Note: the PDK is modified. The flow below ran on IHP SG13G2 with a modified .lib file, in which the cells' delays, pin capacitances and power were randomly rescaled. The results are therefore not those of the original IHP SG13G2. The other PDK files (.lef, .gds, wire RC) are unchanged.

File: src/rtl/i2s_xmit.sv
`default_nettype none
// ============================================================================
// Module   : i2s_xmit
// Brief    : I2S transmitter, stereo DATA_W-bit samples, one-deep holding reg.
// Revision : 1.0 - initial release
// ============================================================================
module i2s_xmit #(
    parameter int DATA_W = 24,
    parameter int SLOT_W = 32
) (
    input  logic              mck,
    input  logic              reset,
    input  logic              bck,
    input  logic              lrck,
    input  logic [DATA_W-1:0] left_in,
    input  logic [DATA_W-1:0] right_in,
    input  logic              valid_in,
    output logic              ready,
    output logic              sdout,
    output logic              underrun
);

    localparam int                CNT_W    = $clog2(SLOT_W);
    localparam logic [CNT_W-1:0]  CNT_MAX  = CNT_W'(SLOT_W - 1);
    localparam logic [CNT_W-1:0]  CNT_DATA = CNT_W'(DATA_W);

    logic              bck_q, bck_d;
    logic              lrck_last_q, lrck_last_d;
    logic              hold_full_q, hold_full_d;
    logic [DATA_W-1:0] hold_l_q, hold_l_d;
    logic [DATA_W-1:0] hold_r_q, hold_r_d;
    logic [DATA_W-1:0] act_l_q, act_l_d;
    logic [DATA_W-1:0] act_r_q, act_r_d;
    logic [DATA_W-1:0] shift_q, shift_d;
    logic [CNT_W-1:0]  bit_cnt_q, bit_cnt_d;
    logic              sdout_q, sdout_d;
    logic              underrun_q, underrun_d;

    logic              w_fall;
    logic              w_slot_start;

    assign w_fall       = bck_q & ~bck;
    assign w_slot_start = w_fall & (lrck != lrck_last_q);

    always_comb begin
        bck_d       = bck;
        lrck_last_d = lrck_last_q;
        hold_full_d = hold_full_q;
        hold_l_d    = hold_l_q;
        hold_r_d    = hold_r_q;
        act_l_d     = act_l_q;
        act_r_d     = act_r_q;
        shift_d     = shift_q;
        bit_cnt_d   = bit_cnt_q;
        sdout_d     = sdout_q;
        underrun_d  = 1'b0;

        if (valid_in && !hold_full_q) begin
            hold_l_d    = left_in;
            hold_r_d    = right_in;
            hold_full_d = 1'b1;
        end

        // Slot start emits the I2S delay bit and preempts any unsent bits.
        if (w_slot_start) begin
            lrck_last_d = lrck;
            bit_cnt_d   = '0;
            sdout_d     = 1'b0;
            if (!lrck) begin
                if (hold_full_q) begin
                    act_l_d     = hold_l_q;
                    act_r_d     = hold_r_q;
                    hold_full_d = 1'b0;
                    shift_d     = hold_l_q;
                end else begin
                    act_l_d    = '0;
                    act_r_d    = '0;
                    shift_d    = '0;
                    underrun_d = 1'b1;
                end
            end else begin
                shift_d = act_r_q;
            end
        end else if (w_fall) begin
            if (bit_cnt_q < CNT_DATA) begin
                sdout_d = shift_q[DATA_W-1];
                shift_d = {shift_q[DATA_W-2:0], 1'b0};
            end else begin
                sdout_d = 1'b0;
            end
            if (bit_cnt_q != CNT_MAX) begin
                bit_cnt_d = bit_cnt_q + 1'b1;
            end
        end
    end

    always_ff @(posedge mck or posedge reset) begin
        if (reset) begin
            bck_q       <= 1'b0;
            lrck_last_q <= 1'b1;
            hold_full_q <= 1'b0;
            hold_l_q    <= '0;
            hold_r_q    <= '0;
            act_l_q     <= '0;
            act_r_q     <= '0;
            shift_q     <= '0;
            bit_cnt_q   <= '0;
            sdout_q     <= 1'b0;
            underrun_q  <= 1'b0;
        end else begin
            bck_q       <= bck_d;
            lrck_last_q <= lrck_last_d;
            hold_full_q <= hold_full_d;
            hold_l_q    <= hold_l_d;
            hold_r_q    <= hold_r_d;
            act_l_q     <= act_l_d;
            act_r_q     <= act_r_d;
            shift_q     <= shift_d;
            bit_cnt_q   <= bit_cnt_d;
            sdout_q     <= sdout_d;
            underrun_q  <= underrun_d;
        end
    end

    assign ready    = ~hold_full_q;
    assign sdout    = sdout_q;
    assign underrun = underrun_q;

endmodule
`default_nettype wire

File: config.mk
export PLATFORM = ihp-sg13g2
export DESIGN_NAME = i2s_xmit
export DESIGN_NICKNAME = d
export VERILOG_FILES = /design/src/rtl/i2s_xmit.sv
export SDC_FILE = /design/constraint.sdc
export NUM_CORES = 1
export LEC_CHECK = 0
export BUFFER_PORTS_ARGS = -buffer_cell sg13g2_buf_4
export CORE_MARGIN = 35
export CORE_UTILIZATION = 30
export CTS_BUF_LIST = sg13g2_buf_4
export CTS_CLUSTER_SIZE = 8
export DETAILED_ROUTE_END_ITERATION = 10
export LIB_FILES = /design/modified/sg13g2_stdcell_typ_1p20V_25C.lib
export SYNTH_ARGS = -nofsm -noshare
export SYNTH_HDL_FRONTEND = slang
export SYNTH_SLANG_ARGS = --single-unit
File: constraint.sdc
create_clock -name mck -period 6.8 [get_ports mck]
set_clock_uncertainty 0.1 [all_clocks]
set_input_delay 1.36 -clock mck [delete_from_list [all_inputs] [get_ports mck]]
set_output_delay 1.36 -clock mck [all_outputs]
set_load 0.01 [all_outputs]
File: ihp-sg13g2_excerpts/config.mk
# Excerpt of ihp-sg13g2/config.mk
# A value set with ?= is a default, which the design's own settings replace.
export DONT_USE_CELLS += \
sg13g2_lgcp_1 \
sg13g2_sighold \
sg13g2_slgcp_1 \
sg13g2_dfrbp_2
export IO_PLACER_V ?= Metal2
export IO_PLACER_H ?= Metal3
export CORE_MARGIN ?= 17.5
export PLACE_DENSITY ?= 0.65
export MIN_ROUTING_LAYER    ?= Metal2
export MAX_ROUTING_LAYER    ?= Metal5
File: ihp-sg13g2_excerpts/tech.lef
# Excerpt of ihp-sg13g2/lef/sg13g2_tech.lef
LAYER Metal1
  TYPE ROUTING ;
  DIRECTION HORIZONTAL ;
  PITCH 0.42 ;
  WIDTH 0.16 ;
END Metal1
LAYER Metal2
  TYPE ROUTING ;
  DIRECTION VERTICAL ;
  PITCH 0.48 ;
  WIDTH 0.20 ;
END Metal2
LAYER Metal3
  TYPE ROUTING ;
  DIRECTION HORIZONTAL ;
  PITCH 0.42 ;
  WIDTH 0.20 ;
END Metal3
LAYER Metal4
  TYPE ROUTING ;
  DIRECTION VERTICAL ;
  PITCH 0.48 ;
  WIDTH 0.20 ;
END Metal4
LAYER Metal5
  TYPE ROUTING ;
  DIRECTION HORIZONTAL ;
  PITCH 0.42 ;
  WIDTH 0.20 ;
END Metal5
# Excerpt of ihp-sg13g2/lef/sg13g2_stdcell.lef
SITE CoreSite
  CLASS CORE ;
  SIZE 0.48 BY 3.78 ;
END CoreSite
File: ihp-sg13g2_excerpts/setRC.tcl
# Excerpt of ihp-sg13g2/setRC.tcl
# kohm/um and pF/um, for estimates until the routed wires are extracted.
set_layer_rc -layer Metal2 -resistance 2.53519E-03 -capacitance 1.69121E-04
set_layer_rc -layer Metal3 -resistance 1.54329E-03 -capacitance 1.82832E-04
set_layer_rc -layer Metal4 -resistance 6.31424E-04 -capacitance 1.66454E-04
set_layer_rc -layer Metal5 -resistance 6.84051E-04 -capacitance 8.57431E-05
set_wire_rc -signal -resistance 2.07259E-03 -capacitance 1.73072E-04
set_wire_rc -clock -resistance 2.48603E-03 -capacitance 1.44812E-04
File: ihp-sg13g2_excerpts/modified/cells.lib
/* modified .lib: these are not the original PDK's values */
/* Excerpt of the modified library that the flow read. It holds, for a selection of cell families,
   the type with the most total area after synthesis of run 1. It also covers part of the worst
   setup path after synthesis of run 1. Delay tables are given for some arcs of that path, cut to
   the rows and columns near its slews and loads. Of an arc's conditions, only those that set its
   delay on the path are kept. The other tables are samples, cut to their first index points. Other
   cells, attributes and tables are omitted. */
/* /design/modified/sg13g2_stdcell_typ_1p20V_25C.lib (modified) */
library (sg13g2_stdcell_typ_1p20V_25C) {
  delay_model : table_lookup;
  capacitive_load_unit (1,pf);
  leakage_power_unit : "1pW";
  time_unit : "1ns";
  voltage_unit : "1V";
  input_threshold_pct_fall : 50;
  input_threshold_pct_rise : 50;
  nom_voltage : 1.2;
  output_threshold_pct_fall : 50;
  output_threshold_pct_rise : 50;
  slew_lower_threshold_pct_fall : 20;
  slew_lower_threshold_pct_rise : 20;
  slew_upper_threshold_pct_fall : 80;
  slew_upper_threshold_pct_rise : 80;
  power_lut_template (POWER_7x7ds1) {
    variable_1 : input_transition_time;
    variable_2 : total_output_net_capacitance;
  }
  lu_table_template (TIMING_DELAY_7x7ds1) {
    variable_1 : input_net_transition;
    variable_2 : total_output_net_capacitance;
  }
  power_lut_template (passive_POWER_7x1ds1) {
    variable_1 : input_transition_time;
  }
  cell (sg13g2_a21o_1) {
    area : 12.7008;
    cell_leakage_power : 337.17;
    pin (X) {
      direction : "output";
      function : "((A1*A2)+B1)";
      timing () {
        related_pin : "B1";
        timing_sense : positive_unate;
        timing_type : combinational;
        when : "(A1 * !A2)";
        cell_rise (TIMING_DELAY_7x7ds1) {
          index_1 ("0.0186, 0.0966");
          index_2 ("0.001, 0.0234");
          values ( \
            "0.0470756, 0.106072", \
            "0.0773843, 0.137769" \
          );
        }
      }
    }
    pin (A1) {
      direction : "input";
      capacitance : 0.00301651;
    }
    pin (A2) {
      direction : "input";
      capacitance : 0.00311615;
    }
    pin (B1) {
      direction : "input";
      capacitance : 0.00292111;
    }
  }
  cell (sg13g2_and2_1) {
    area : 9.072;
    cell_leakage_power : 268.34;
    pin (X) {
      direction : "output";
      function : "(A*B)";
      timing () {
        related_pin : "A";
        timing_sense : positive_unate;
        timing_type : combinational;
        cell_rise (TIMING_DELAY_7x7ds1) {
          index_1 ("0.0186, 0.0966");
          index_2 ("0.001, 0.0234");
          values ( \
            "0.0503861, 0.102662", \
            "0.0748503, 0.127866" \
          );
        }
      }
    }
    pin (A) {
      direction : "input";
      capacitance : 0.00284767;
    }
    pin (B) {
      direction : "input";
      capacitance : 0.00284045;
    }
  }
  cell (sg13g2_buf_1) {
    area : 7.2576;
    cell_leakage_power : 248.213;
    pin (X) {
      direction : "output";
      function : "A";
      timing () {
        related_pin : "A";
        timing_sense : positive_unate;
        timing_type : combinational;
        cell_fall (TIMING_DELAY_7x7ds1) {
          index_1 ("0.0186, 0.0966, 0.174");
          index_2 ("0.001, 0.0234, 0.039");
          values ( \
            "0.0411047, 0.084155, 0.111364", \
            "0.0666754, 0.110866, 0.138126", \
            "0.0822284, 0.127502, 0.154847" \
          );
        }
      }
    }
    pin (A) {
      direction : "input";
      capacitance : 0.00325928;
    }
  }
  cell (sg13g2_buf_2) {
    area : 9.072;
    pin (X) {
      direction : "output";
      function : "A";
      timing () {
        related_pin : "A";
        timing_sense : positive_unate;
        timing_type : combinational;
        cell_fall (TIMING_DELAY_7x7ds1) {
          index_1 ("0.0186, 0.0966");
          index_2 ("0.001, 0.0468");
          values ( \
            "0.0476172, 0.095603", \
            "0.0759164, 0.124916" \
          );
        }
      }
    }
    pin (A) {
      direction : "input";
      capacitance : 0.00377173;
    }
  }
  cell (sg13g2_dfrbpq_1) {
    area : 48.9888;
    cell_leakage_power : 740.248;
    pin (Q) {
      direction : "output";
      function : "IQ";
      timing () {
        related_pin : "CLK";
        timing_sense : non_unate;
        timing_type : rising_edge;
        cell_rise (TIMING_DELAY_7x7ds1) {
          index_1 ("0.0186, 0.0966");
          index_2 ("0.001, 0.0234, 0.039");
          values ( \
            "0.10004, 0.141796, 0.169518", \
            "0.124085, 0.166209, 0.194006" \
          );
        }
      }
    }
    pin (CLK) {
      direction : "input";
      capacitance : 0.00279738;
      internal_power () {
        rise_power (passive_POWER_7x1ds1) {
          index_1 ("0.0186, 0.0966");
          values ( \
            "0.0106049, 0.0102341" \
          );
        }
      }
    }
    pin (D) {
      direction : "input";
      capacitance : 0.00143382;
    }
    pin (RESET_B) {
      direction : "input";
      capacitance : 0.00513753;
    }
    ff (IQ,IQN) {
      clear : "RESET_B'";
      clocked_on : "CLK";
      next_state : "D";
    }
  }
  cell (sg13g2_inv_1) {
    area : 5.4432;
    cell_leakage_power : 79.384;
    pin (Y) {
      direction : "output";
      function : "!(A)";
      timing () {
        related_pin : "A";
        timing_sense : negative_unate;
        timing_type : combinational;
        cell_rise (TIMING_DELAY_7x7ds1) {
          index_1 ("0.0186, 0.0966");
          index_2 ("0.001, 0.0234, 0.039");
          values ( \
            "0.0203591, 0.0840479, 0.126856", \
            "0.0394351, 0.126105, 0.170619" \
          );
        }
      }
    }
    pin (A) {
      direction : "input";
      capacitance : 0.00389973;
    }
  }
  cell (sg13g2_mux2_1) {
    area : 18.144;
    cell_leakage_power : 519.775;
    pin (X) {
      direction : "output";
      function : "(!S*A0)+(S*A1)";
      timing () {
        related_pin : "A0";
        timing_sense : positive_unate;
        timing_type : combinational;
        cell_rise (TIMING_DELAY_7x7ds1) {
          index_1 ("0.0186, 0.0966, 0.174");
          index_2 ("0.001, 0.0234");
          values ( \
            "0.06221, 0.117818", \
            "0.0901744, 0.146045", \
            "0.109204, 0.165778" \
          );
        }
      }
      internal_power () {
        related_pin : "S";
        rise_power (POWER_7x7ds1) {
          index_1 ("0.0186, 0.0966");
          index_2 ("0.001, 0.0234");
          values ( \
            "0.00807833, 0.00841706", \
            "0.00799703, 0.00831859" \
          );
        }
      }
    }
    pin (A0) {
      direction : "input";
      capacitance : 0.00342008;
    }
    pin (A1) {
      direction : "input";
      capacitance : 0.00354807;
    }
    pin (S) {
      direction : "input";
      capacitance : 0.00621188;
    }
  }
  cell (sg13g2_nand2_1) {
    area : 7.2576;
    cell_leakage_power : 161.679;
    pin (Y) {
      direction : "output";
      function : "!(A*B)";
    }
    pin (A) {
      direction : "input";
      capacitance : 0.00395372;
    }
    pin (B) {
      direction : "input";
      capacitance : 0.00408002;
    }
  }
  cell (sg13g2_nand3_1) {
    area : 9.072;
    pin (Y) {
      direction : "output";
      function : "!(A*B*C)";
      timing () {
        related_pin : "B";
        timing_sense : negative_unate;
        timing_type : combinational;
        cell_fall (TIMING_DELAY_7x7ds1) {
          index_1 ("0.0186, 0.0966");
          index_2 ("0.001, 0.0234");
          values ( \
            "0.046917, 0.166006", \
            "0.0697848, 0.196297" \
          );
        }
      }
    }
    pin (A) {
      direction : "input";
      capacitance : 0.00394528;
    }
    pin (B) {
      direction : "input";
      capacitance : 0.004123;
    }
    pin (C) {
      direction : "input";
      capacitance : 0.00408146;
    }
  }
  cell (sg13g2_nor2_1) {
    area : 7.2576;
    cell_leakage_power : 152.579;
    pin (Y) {
      direction : "output";
      function : "!(A+B)";
    }
    pin (A) {
      direction : "input";
      capacitance : 0.00334475;
    }
    pin (B) {
      direction : "input";
      capacitance : 0.00321097;
    }
  }
  cell (sg13g2_nor2b_1) {
    area : 9.072;
    pin (Y) {
      direction : "output";
      function : "!(A+!B_N)";
      timing () {
        related_pin : "A";
        timing_sense : negative_unate;
        timing_type : combinational;
        cell_rise (TIMING_DELAY_7x7ds1) {
          index_1 ("0.0186, 0.0966");
          index_2 ("0.001, 0.0234, 0.039");
          values ( \
            "0.028964, 0.137832, 0.21177", \
            "0.0477684, 0.166755, 0.240787" \
          );
        }
      }
    }
    pin (A) {
      direction : "input";
      capacitance : 0.00321583;
    }
    pin (B_N) {
      direction : "input";
      capacitance : 0.00249252;
    }
  }
  cell (sg13g2_o21ai_1) {
    area : 9.072;
    cell_leakage_power : 273.542;
    pin (Y) {
      direction : "output";
      function : "!((A1+A2)*B1)";
      timing () {
        related_pin : "A2";
        timing_sense : negative_unate;
        timing_type : combinational;
        cell_rise (TIMING_DELAY_7x7ds1) {
          index_1 ("0.0186, 0.0966");
          index_2 ("0.001, 0.0234");
          values ( \
            "0.0660867, 0.244491", \
            "0.0993241, 0.284751" \
          );
        }
      }
      internal_power () {
        related_pin : "B1";
        rise_power (POWER_7x7ds1) {
          index_1 ("0.0186, 0.0966, 0.174");
          index_2 ("0.001, 0.0234, 0.039");
          values ( \
            "0.00131187, 0.00170969, 0.00170378", \
            "0.00119306, 0.00152686, 0.00155704", \
            "0.00130792, 0.0014148, 0.00152043" \
          );
        }
      }
    }
    pin (A1) {
      direction : "input";
      capacitance : 0.0043493;
    }
    pin (A2) {
      direction : "input";
      capacitance : 0.00430937;
    }
    pin (B1) {
      direction : "input";
      capacitance : 0.00414042;
    }
  }
  cell (sg13g2_or2_1) {
    area : 9.072;
    cell_leakage_power : 153.959;
    pin (X) {
      direction : "output";
      function : "(A+B)";
      timing () {
        related_pin : "A";
        timing_sense : positive_unate;
        timing_type : combinational;
        cell_rise (TIMING_DELAY_7x7ds1) {
          index_1 ("0.0186, 0.0966, 0.174");
          index_2 ("0.001, 0.0234");
          values ( \
            "0.0569304, 0.123564", \
            "0.0944657, 0.161628", \
            "0.118672, 0.186713" \
          );
        }
      }
    }
    pin (A) {
      direction : "input";
      capacitance : 0.0029625;
    }
    pin (B) {
      direction : "input";
      capacitance : 0.00275654;
    }
  }
  cell (sg13g2_xnor2_1) {
    area : 14.5152;
    cell_leakage_power : 414.854;
    pin (Y) {
      direction : "output";
      function : "!(A^B)";
      timing () {
        related_pin : "A";
        timing_sense : non_unate;
        timing_type : combinational;
        cell_rise (TIMING_DELAY_7x7ds1) {
          index_1 ("0.0186, 0.0966, 0.174");
          index_2 ("0.001, 0.0234, 0.039");
          values ( \
            "0.0598357, 0.205057, 0.303982", \
            "0.0901316, 0.240441, 0.339767", \
            "0.108952, 0.271004, 0.371187" \
          );
        }
      }
    }
    pin (A) {
      direction : "input";
      capacitance : 0.00562179;
    }
    pin (B) {
      direction : "input";
      capacitance : 0.00508831;
    }
  }
}
(results with the modified .lib)
Use of the excerpt's cells after synthesis of run 1 --
Cells by type:
- dfrbpq_1 | number 106, area of all instances 5192.8 µm²
- mux2_1 | number 48, area of all instances 870.9 µm²
- o21ai_1 | number 71, area of all instances 644.1 µm²
- nand2_1 | number 76, area of all instances 551.6 µm²
- a21o_1 | number 23, area of all instances 292.1 µm²
- nand3_1 | number 29, area of all instances 263.1 µm²
- buf_1 | number 22, area of all instances 159.7 µm²
- inv_1 | number 26, area of all instances 141.5 µm²
- buf_2 | number 6, area of all instances 54.4 µm²
- nor2_1 | number 6, area of all instances 43.5 µm²
- nor2b_1 | number 4, area of all instances 36.3 µm²
- or2_1 | number 3, area of all instances 27.2 µm²
- and2_1 | number 2, area of all instances 18.1 µm²
- xnor2_1 | number 1, area of all instances 14.5 µm²
- other types (8) | number 18, area of all instances 194.0 µm²
- all cells | number 441, area of all instances 8504.0 µm²

Slew, load and delay along the worst setup path after synthesis of run 1 --
No wires, ideal clock.
Launch: path kind input port to flip-flop, input arrival 1.3600 ns
Arc by arc:
- nor2b_1 | pins A -> Y, transitions fall -> rise, input slew 0.0000 ns, load capacitance 0.0038 pF, arc delay 0.0380 ns
- buf_2 | pins A -> X, transitions rise -> rise, input slew 0.0416 ns, load capacitance 0.0469 pF, arc delay 0.1074 ns
- nand3_1 | pins B -> Y, transitions rise -> fall, input slew 0.0815 ns, load capacitance 0.0032 pF, arc delay 0.0777 ns
- buf_1 | pins A -> X, transitions fall -> fall, input slew 0.0512 ns, load capacitance 0.0156 pF, arc delay 0.0801 ns
- buf_2 | pins A -> X, transitions fall -> fall, input slew 0.0448 ns, load capacitance 0.0407 pF, arc delay 0.0990 ns
- o21ai_1 | pins A2 -> Y, transitions fall -> rise, input slew 0.0573 ns, load capacitance 0.0030 pF, arc delay 0.0987 ns
- a21o_1 | pins B1 -> X, transitions rise -> rise, input slew 0.0812 ns, load capacitance 0.0014 pF, arc delay 0.0725 ns
End of the path: arrival 1.9334 ns, data required time 6.6254 ns, slack 4.6919 ns

(results with the modified .lib)
==> metrics.txt, run 1 <==
Post-CTS Hold Buffers=0; total power draw=0.00191 W; largest net degree at the start of global routing=17; Max Clock Freq=406 MHz; commonest non-fill, non-tap cell in the layout=dfrbpq_1; Worst EP required=6880 ps; IO buf count=55; vias in the first global route=3534; Metal4 Wirelength=135 µm; fin. max-slew vios=0; CTS tree=built; # Taps=0; crit-path cells=buf_4, nor2b_1, buf_1, nand2_2, buf_1, buf_1, buf_1, mux2_1, a21o_1; Initial Util=31.1%; Antenna Nets Post-Route=0; Netlist cell types=22; WL Metal3=6230 µm; Worst slew margin=84.5%; placed wire-length estimate=12100 µm; DR WL/cell=26.8 µm; crit path from=bck; startpoint types=input pin; Synth Register Bits=106; CP arrival=2540 ps; CTS buffer count=17; sequential element share of the synthesized area=61.1%; global route overflow=0; Top cell by count, worst path=buf_1; Yosys warning total=1; buffer depth of the longest clock path=2; Worst-Skew Late Latency=250 ps; GRT Total Usage=3.47%; final hold violations=0; Area Overhead vs Synth=14.6%; clock root buffer=buf_4; drt pass-1 iters=4; peak supply drop=1.47 mV; post-CTS setup buffers=0; ant diodes=0; WL Metal2=8240 µm; Leak Pwr=1610 nW; Die ar.=56800 µm²; Least-Margin Pin Slew=388 ps; max-fanout violation count=1; Final setup viols=0; RSZ-0062 raised after global routing=no; Vert. Die Dim=238 µm; post-CTS sizing=0; nets@finish=594; period utilization=36.2%; HP Start=act_r_q[11]; Final min period=2460 ps; cell area after synthesis=8500 µm²; worst r2r src=bck_q; run status=finished, violations left; hold crit path type=reg2reg; number of max-cap violations=0; Main synth FF type=dfrbpq_1; final WL=14600 µm; DR vias/cell=5.92; # DRC=0; Clock Sinks=106; Post-Syn Area per Cell=19.3 µm²; failing checks=fanout limit; final instance area=9750 µm²; Pwr Density=196 nW/µm²; GPL Wtd Cong=0.490; initial antenna violation count=0; Horiz. Die Dim=238 µm; IO Pins=56; Gate Count Post-Synth=441; first-pass GRT wire length=22800 µm; placed cell area=9470 µm²; # rows=43; Fin Setup TNS=0 ps; Slowest-stage cell, CP=buf_1; WHS=113 ps; vias=3225; DRT iter0 DRCs=103; critical path fanouts, max=8; Crit. End Element=flip-flop; layout cell share with drive strength beyond 1=13.9%; CP max stage delay=190 ps; H-tree Lvls=4; synthesized net count=494; kind of critical path=in2reg; Clock transition at path regs=40 ps; Placeable Area=27300 µm²; most frequent cells in the layout=106 x dfrbpq_1, 76 x nand2_1, 72 x buf_4
-- critical path, delay by kind of cell --
| family | cells | cell delay [ps] |
|---|---|---|
| mux | 1 | 130 |
| simple gates | 2 | 260 |
| buf+inv | 5 | 690 |
| compound gates | 1 | 100 |
-- synth_stat cells, types with 3 or more instances --
cell | count | area (µm²)
dfrbpq_1 | 106 | 5190
nand2_1 | 76 | 552
o21ai_1 | 71 | 644
mux2_1 | 48 | 871
nand3_1 | 29 | 263
inv_1 | 26 | 142
a21o_1 | 23 | 292
buf_1 | 22 | 160
a21oi_1 | 6 | 54.4
buf_2 | 6 | 54.4
nor2_1 | 6 | 43.5
nor2b_1 | 4 | 36.3
a22oi_1 | 3 | 32.5
or2_1 | 3 | 27.2
-- logic make-up (layout without fill, tap and decap cells) --
kind of cell	after synthesis	count (layout)	share of synthesized area, %
buffers and inverters	56	160	4.52
xor gates and xnor gates	1	1	0.171
DFF	106	106	61.1
AOI/OAI and AO/OA	104	104	12.2
and+or+nand+nor	126	126	11.8
muxes	48	48	10.2
-- cell type report --
type / instances / area (µm²)
clock buffers: 17 / 247
clock inverters: 6 / 32.7
fillers: 1718 / 17600
inverters: 26 / 142
multi-input cells: 279 / 2930
flip-flops and latches: 106 / 5190
repair buffers: 111 / 1200
-- registers in the layout, indices dropped and copies added, names as in the netlist --
name         flops
shift_q         24
underrun         1
sdout            1
hold_full_q      1
hold_l_q        24
lrck_last_q      1
act_r_q         24
bit_cnt_q        5
hold_r_q        24
bck_q            1
-- stage by stage --
step	cells	util [%]	setup slack, ps
4_1_cts	545	35.7	4350
5_1_grt	545	35.7	4280
6_report	545	35.7	4340
3_5_place_dp	522	34.7	4080
3_3_place_gp	522	34.7	4120
2_1_floorplan	441	-	3500
-- final timing paths --
path | slack (ps) | end | cells past startpoint
min in group asynchronous | 1240 | hold_r_q[23] | 2
hold reg to reg | 110 | act_r_q[11] | 2
hold / removal | 110 | act_r_q[11] | 2
setup / recovery | 4340 | shift_q[6] | 9
setup reg to reg | 5340 | shift_q[6] | 8
max in group asynchronous | 4630 | hold_l_q[7] | 6
-- layer usage --
layer	up-vias	GRT usage [%]	share of wire (%)
Metal5	-	0	0
Metal4	0	0	0.92
Metal3	30	5.41	43
Metal2	1416	8.83	56
Metal1	1779	-	-
-- power by group --
part	switching, W	internal [W]	total (W)
registers	0.0000980	0.00117	0.00127
logic	0.000179	0.000194	0.000373
clock network	0.000134	0.000130	0.000265
Note: power is estimated with default switching activity, not from simulation.
==> inputs of run 2 (changes only) <==
Settings changed: ABC_AREA set to 1.
Clock period 6.8 ns to 2.2 ns, I/O delays scaled along.
(results with the modified .lib)
==> run 2 against run 1 <==
Effect of this change: the run still ends with fanout limit unresolved; non-clock buffer count is 3 lower; largest power group unchanged; critical path type unchanged; global-route usage is 0.19 points higher; via count is 3.9% higher; setup slack worse by 3400 ps; cell count is 5.0% higher.
==> metrics.txt, run 2 <==
first-pass GRT wire length=24500 µm; Final setup viols=0; Placeable Area=28600 µm²; # rows=44; critical path fanouts, max=8; RSZ-0062 raised after global routing=no; Worst-Skew Late Latency=250 ps; vias in the first global route=3746; nets@finish=621; DR vias/cell=5.86; Horiz. Die Dim=242 µm; largest net degree at the start of global routing=17; synthesized net count=524; vias=3352; Post-CTS Hold Buffers=0; Clock transition at path regs=40 ps; WL Metal3=6490 µm; cell with the most instances after synthesis=dfrbpq_1; most frequent cells in the layout=106 x dfrbpq_1, 89 x nand2_1, 72 x buf_4; post-synthesis compound-gate area fraction=3.33%; startpoint types=input pin; DRT iter0 DRCs=104; Worst EP required=2270 ps; Die ar.=58500 µm²; layout cell share with drive strength beyond 1=18.2%; ant diodes=0; most frequent cells after synthesis=106 x dfrbpq_1, 89 x nand2_1, 48 x mux2_1; WHS=95.9 ps; fin. max-slew vios=0; post-CTS setup buffers=0; cell taking the most area after synthesis=dfrbpq_1; period utilization=58.5%; commonest non-fill, non-tap cell in the layout=dfrbpq_1; IO Pins=56; Clock Sinks=106; GRT Total Usage=3.66%; post-CTS sizing=0; Initial Util=31.0%; cell area after synthesis=8860 µm²; placed wire-length estimate=12500 µm; Synth Register Bits=106; IO buf count=55; WL Metal2=8870 µm; Post-Syn Area per Cell=18.8 µm²; GPL Wtd Cong=0.500; Vert. Die Dim=242 µm; Metal4 Wirelength=158 µm; final hold violations=0; mux cell area share after synthesis=9.83%; Gate Count Post-Synth=471; Least-Margin Pin Slew=218 ps; Synth area leaders=dfrbpq_1 59%, mux2_1 9.8%, nand2_1 7.3%; DR WL/cell=27.1 µm; hold crit path type=reg2reg; Yosys warning total=1; Area Overhead vs Synth=11.5%; final WL=15500 µm; drt pass-1 iters=4; Antenna Nets Post-Route=0; buffer depth of the longest clock path=2; Crit. End Element=flip-flop; global route overflow=0; initial antenna violation count=0; # DRC=0; Simple-Gate Fraction of Synth Area=21.1%; number of max-cap violations=0; CP arrival=1360 ps; post-synthesis xor/xnor area fraction=0%; H-tree Lvls=4; largest family of logic cells by synthesized area=simple AND/OR/NAND/NOR gates; total power draw=0.00590 W; failing checks=fanout limit; CTS buffer count=17; # Taps=0; max-fanout violation count=1; Netlist cell types=23; kind of critical path=in2reg; Fin Setup TNS=0 ps; sequential element share of the synthesized area=58.6%; Main synth FF type=dfrbpq_1; peak supply drop=10.5 mV; Leak Pwr=1700 nW; Worst slew margin=91.3%; clock root buffer=buf_4; Max Clock Freq=777 MHz; Pwr Density=597 nW/µm²; run status=finished, violations left; top-area cell type share of the netlist area=58.6%; Final min period=1290 ps; CTS tree=built
==> run 2: changes by cell type in the layout (fill, tap and decap cells not counted), sizes merged, moves of 23 or more <==
cell,before,now
nand3,29,2
nor3,0,43
a21o,23,0
o21ai,71,2
nand2,78,110
nor2,6,41
==> run 2: cell type report <==
type	count	area, µm²
inverter	33	183
multi-input combinational	302	3040
sequential	106	5190
timing repair buffer	108	1190
clock inverter	6	32.7
fill	1833	18700
clock buffer	17	247
==> run 2: final timing paths <==
kind,start,end,slack [ps],depth (start not counted)
setup / recovery,bck,shift_q[13],910,9
hold / removal,hold_full_q,underrun,100,1
setup reg to reg,bck_q,shift_q[13],1010,8
hold reg to reg,hold_full_q,underrun,100,1
max in group asynchronous,reset,hold_l_q[6],1190,5
min in group asynchronous,reset,hold_l_q[15],320,2
==> run 2: cells by family (layout without fill, tap and decap cells) <==
kind of cell,after synthesis,after routing
AND/OR/NAND/NOR,226,226
flip-flops,106,106
buffers and inverters,63,164
multiplexers,48,48
AO/OA/AOI/OAI,28,28
==> run 2: worst max-delay path, cell delays in order <==
cell and delay [ps]:
buf_4 50, nor2b_2 130, nor2b_2 190, buf_1 130
buf_1 120, buf_1 140, nor3_1 50, nor2_1 60
nand2_1 40
==> run 2: per-stage QoR <==
stage	cell area, µm²	worst slack (ps)	utilization (%)	instances
floorplan	8870	661	-	471
global placement	9610	720	33.6	549
detailed placement	9610	673	33.6	549
CTS	9880	934	34.6	572
global route	9880	858	34.6	572
finish	9880	912	34.6	572
==> run 2: layer usage <==
layer	GRT usage [%]	vias up	share of wire, %
Metal1	-	1814	-
Metal2	9.46	1509	57
Metal3	5.58	29	42
Metal4	0	0	1.0
Metal5	0	-	0
==> run 2: where the power goes <==
part	internal (W)	switching, W
clock	0.000401	0.000422
combinational	0.000623	0.000468
sequential	0.00364	0.000348
total	0.00466	0.00124
==> inputs of run 3 (changes only) <==
Clock period 2.2 ns to 1.1 ns, I/O delays scaled along.
(results with the modified .lib)
==> run 3 against run 2 <==
Effect of this change: the flow still finishes with violations (fanout limit); setup slack worse by 760 ps; global-route usage increased by 0.069 points; worst hold slack worse by 72 ps; wire length grew 4.5%; final area is 9.9% higher; critical path depth down 2; power grew 100%; register-to-register slack worse by 860 ps; die area did not move; sequential share of layout area decreased by 4.7 points; via count up 8.1%; highest routed layer unchanged.
==> metrics.txt, run 3 (synthesized netlist as in run 2, its figures left out) <==
RSZ-0062 raised after global routing=no; final WL=16200 µm; post-CTS sizing=0; fin. max-slew vios=0; CTS tree=built; Hold Path End=hold_l_q[15]; ant diodes=0; DRT iter0 DRCs=145; Placeable Area=28600 µm²; failing checks=fanout limit; startpoint types=flip-flop; Initial Util=31.0%; R2R cell count=7; hold crit path type=in2reg; placed wire-length estimate=12700 µm; Fin Setup TNS=0 ps; number of max-cap violations=0; global route overflow=0; # rows=44; H-tree Lvls=4; CTS buffer count=17; buffer depth of the longest clock path=2; most frequent cells in the layout=106 x dfrbpq_1, 89 x nand2_1, 79 x buf_4; Vert. Die Dim=242 µm; Crit. End Element=flip-flop; run status=finished, violations left; first-pass GRT wire length=24700 µm; commonest non-fill, non-tap cell in the layout=dfrbpq_1; hold depth=2; DR vias/cell=5.74; Clock transition at path regs=40 ps; GPL Wtd Cong=0.503; layout cell share with drive strength beyond 1=19.8%; Leak Pwr=1680 nW; GRT Total Usage=3.73%; largest net degree at the start of global routing=17; Pwr Density=1110 nW/µm²; Post-CTS Hold Buffers=6; Horiz. Die Dim=242 µm; vias=3622; Final min period=946 ps; period utilization=86.0%; # DRC=0; Worst EP required=1180 ps; FILL cells=1746; clock root buffer=buf_4; peak supply drop=21.0 mV; # Taps=0; Clock Sinks=106; CP arrival=1020 ps; Worst-Skew Late Latency=250 ps; Worst slew margin=92.8%; post-CTS setup buffers=0; WHS=23.5 ps; worst reg2reg path endpoint=shift_q[3]; initial antenna violation count=0; critical path fanouts, max=7; worst r2r src=bck_q; HP Start=left_in[15]; Die ar.=58500 µm²; max-fanout violation count=1; nets@finish=680; vias in the first global route=3713; Least-Margin Pin Slew=181 ps; Area Overhead vs Synth=22.5%; final hold violations=0; Final setup viols=0; DR WL/cell=25.7 µm; IO buf count=55; Max Clock Freq=1060 MHz; drt pass-1 iters=4; reg2reg setup slack=150 ps; kind of critical path=reg2reg; Antenna Nets Post-Route=0; IO Pins=56
==> run 3: changes by cell type in the layout (fill, tap and decap cells not counted) <==
cell           delta
buf_4             +7
inv_4             +1
inv_2             -1
dlygate4sd3_1    +45
buf_8             +4
buf_2            +10
buf_1             -7
==> run 3: how the worst max path moves through the flow <==
| stage | startpoint | to | slack (ps) | cells after the start |
|---|---|---|---|---|
| finish | bck_q | shift_q[3] | 150 | 7 |
| global route | hold_full_q | shift_q[18] | 70 | 7 |
| CTS | bck_q | shift_q[3] | 150 | 7 |
| detailed placement | bck | shift_q[18] | 40 | 8 |
| global placement | lrck | shift_q[0] | 50 | 9 |
| floorplan | lrck | act_r_q[10] | 150 | 10 |
==> run 3: power by group <==
group	switching, W	internal, W	total, W
Sequential	0.000705	0.00728	0.00798
Clock	0.000857	0.000803	0.00166
Combinational	0.000974	0.00143	0.00241
==> run 3: layer usage <==
metal   routed length, µm  GRT usage [%]
Metal5                  0              0
Metal4                224              0
Metal3               6610           5.64
Metal2               9380           9.69
==> run 3: per-stage QoR <==
step | worst slack (ps) | cells | cell area, µm² | util, % | power, W
2_1_floorplan | 151 | 471 | 8870 | - | 0.00962
3_3_place_gp | 48.8 | 563 | 9840 | 34.4 | 0.0102
3_5_place_dp | 35.5 | 563 | 9840 | 34.4 | 0.0103
4_1_cts | 150 | 592 | 10200 | 35.8 | 0.0120
5_1_grt | 69.4 | 631 | 10900 | 38.0 | 0.0126
6_report | 154 | 631 | 10900 | 38.0 | 0.0120
==> run 3: final cells by class <==
type | count | area, µm² | area share, %
Multi-Input combinational cell | 302 | 3040 | 28.0
Sequential cell | 106 | 5190 | 47.8
Clock buffer | 17 | 247 | 2.27
Inverter | 33 | 187 | 1.72
Clock inverter | 6 | 32.7 | 0.301
Timing Repair Buffer | 167 | 2160 | 19.9
==> run 3: critical path, stage by stage, from the launching register on <==
cell and delay [ps]:
dfrbpq_1 110, nor2b_2 130, nor2b_2 140, buf_2 110
buf_1 120, nor3_1 50, nor2_1 70, nand2_1 40
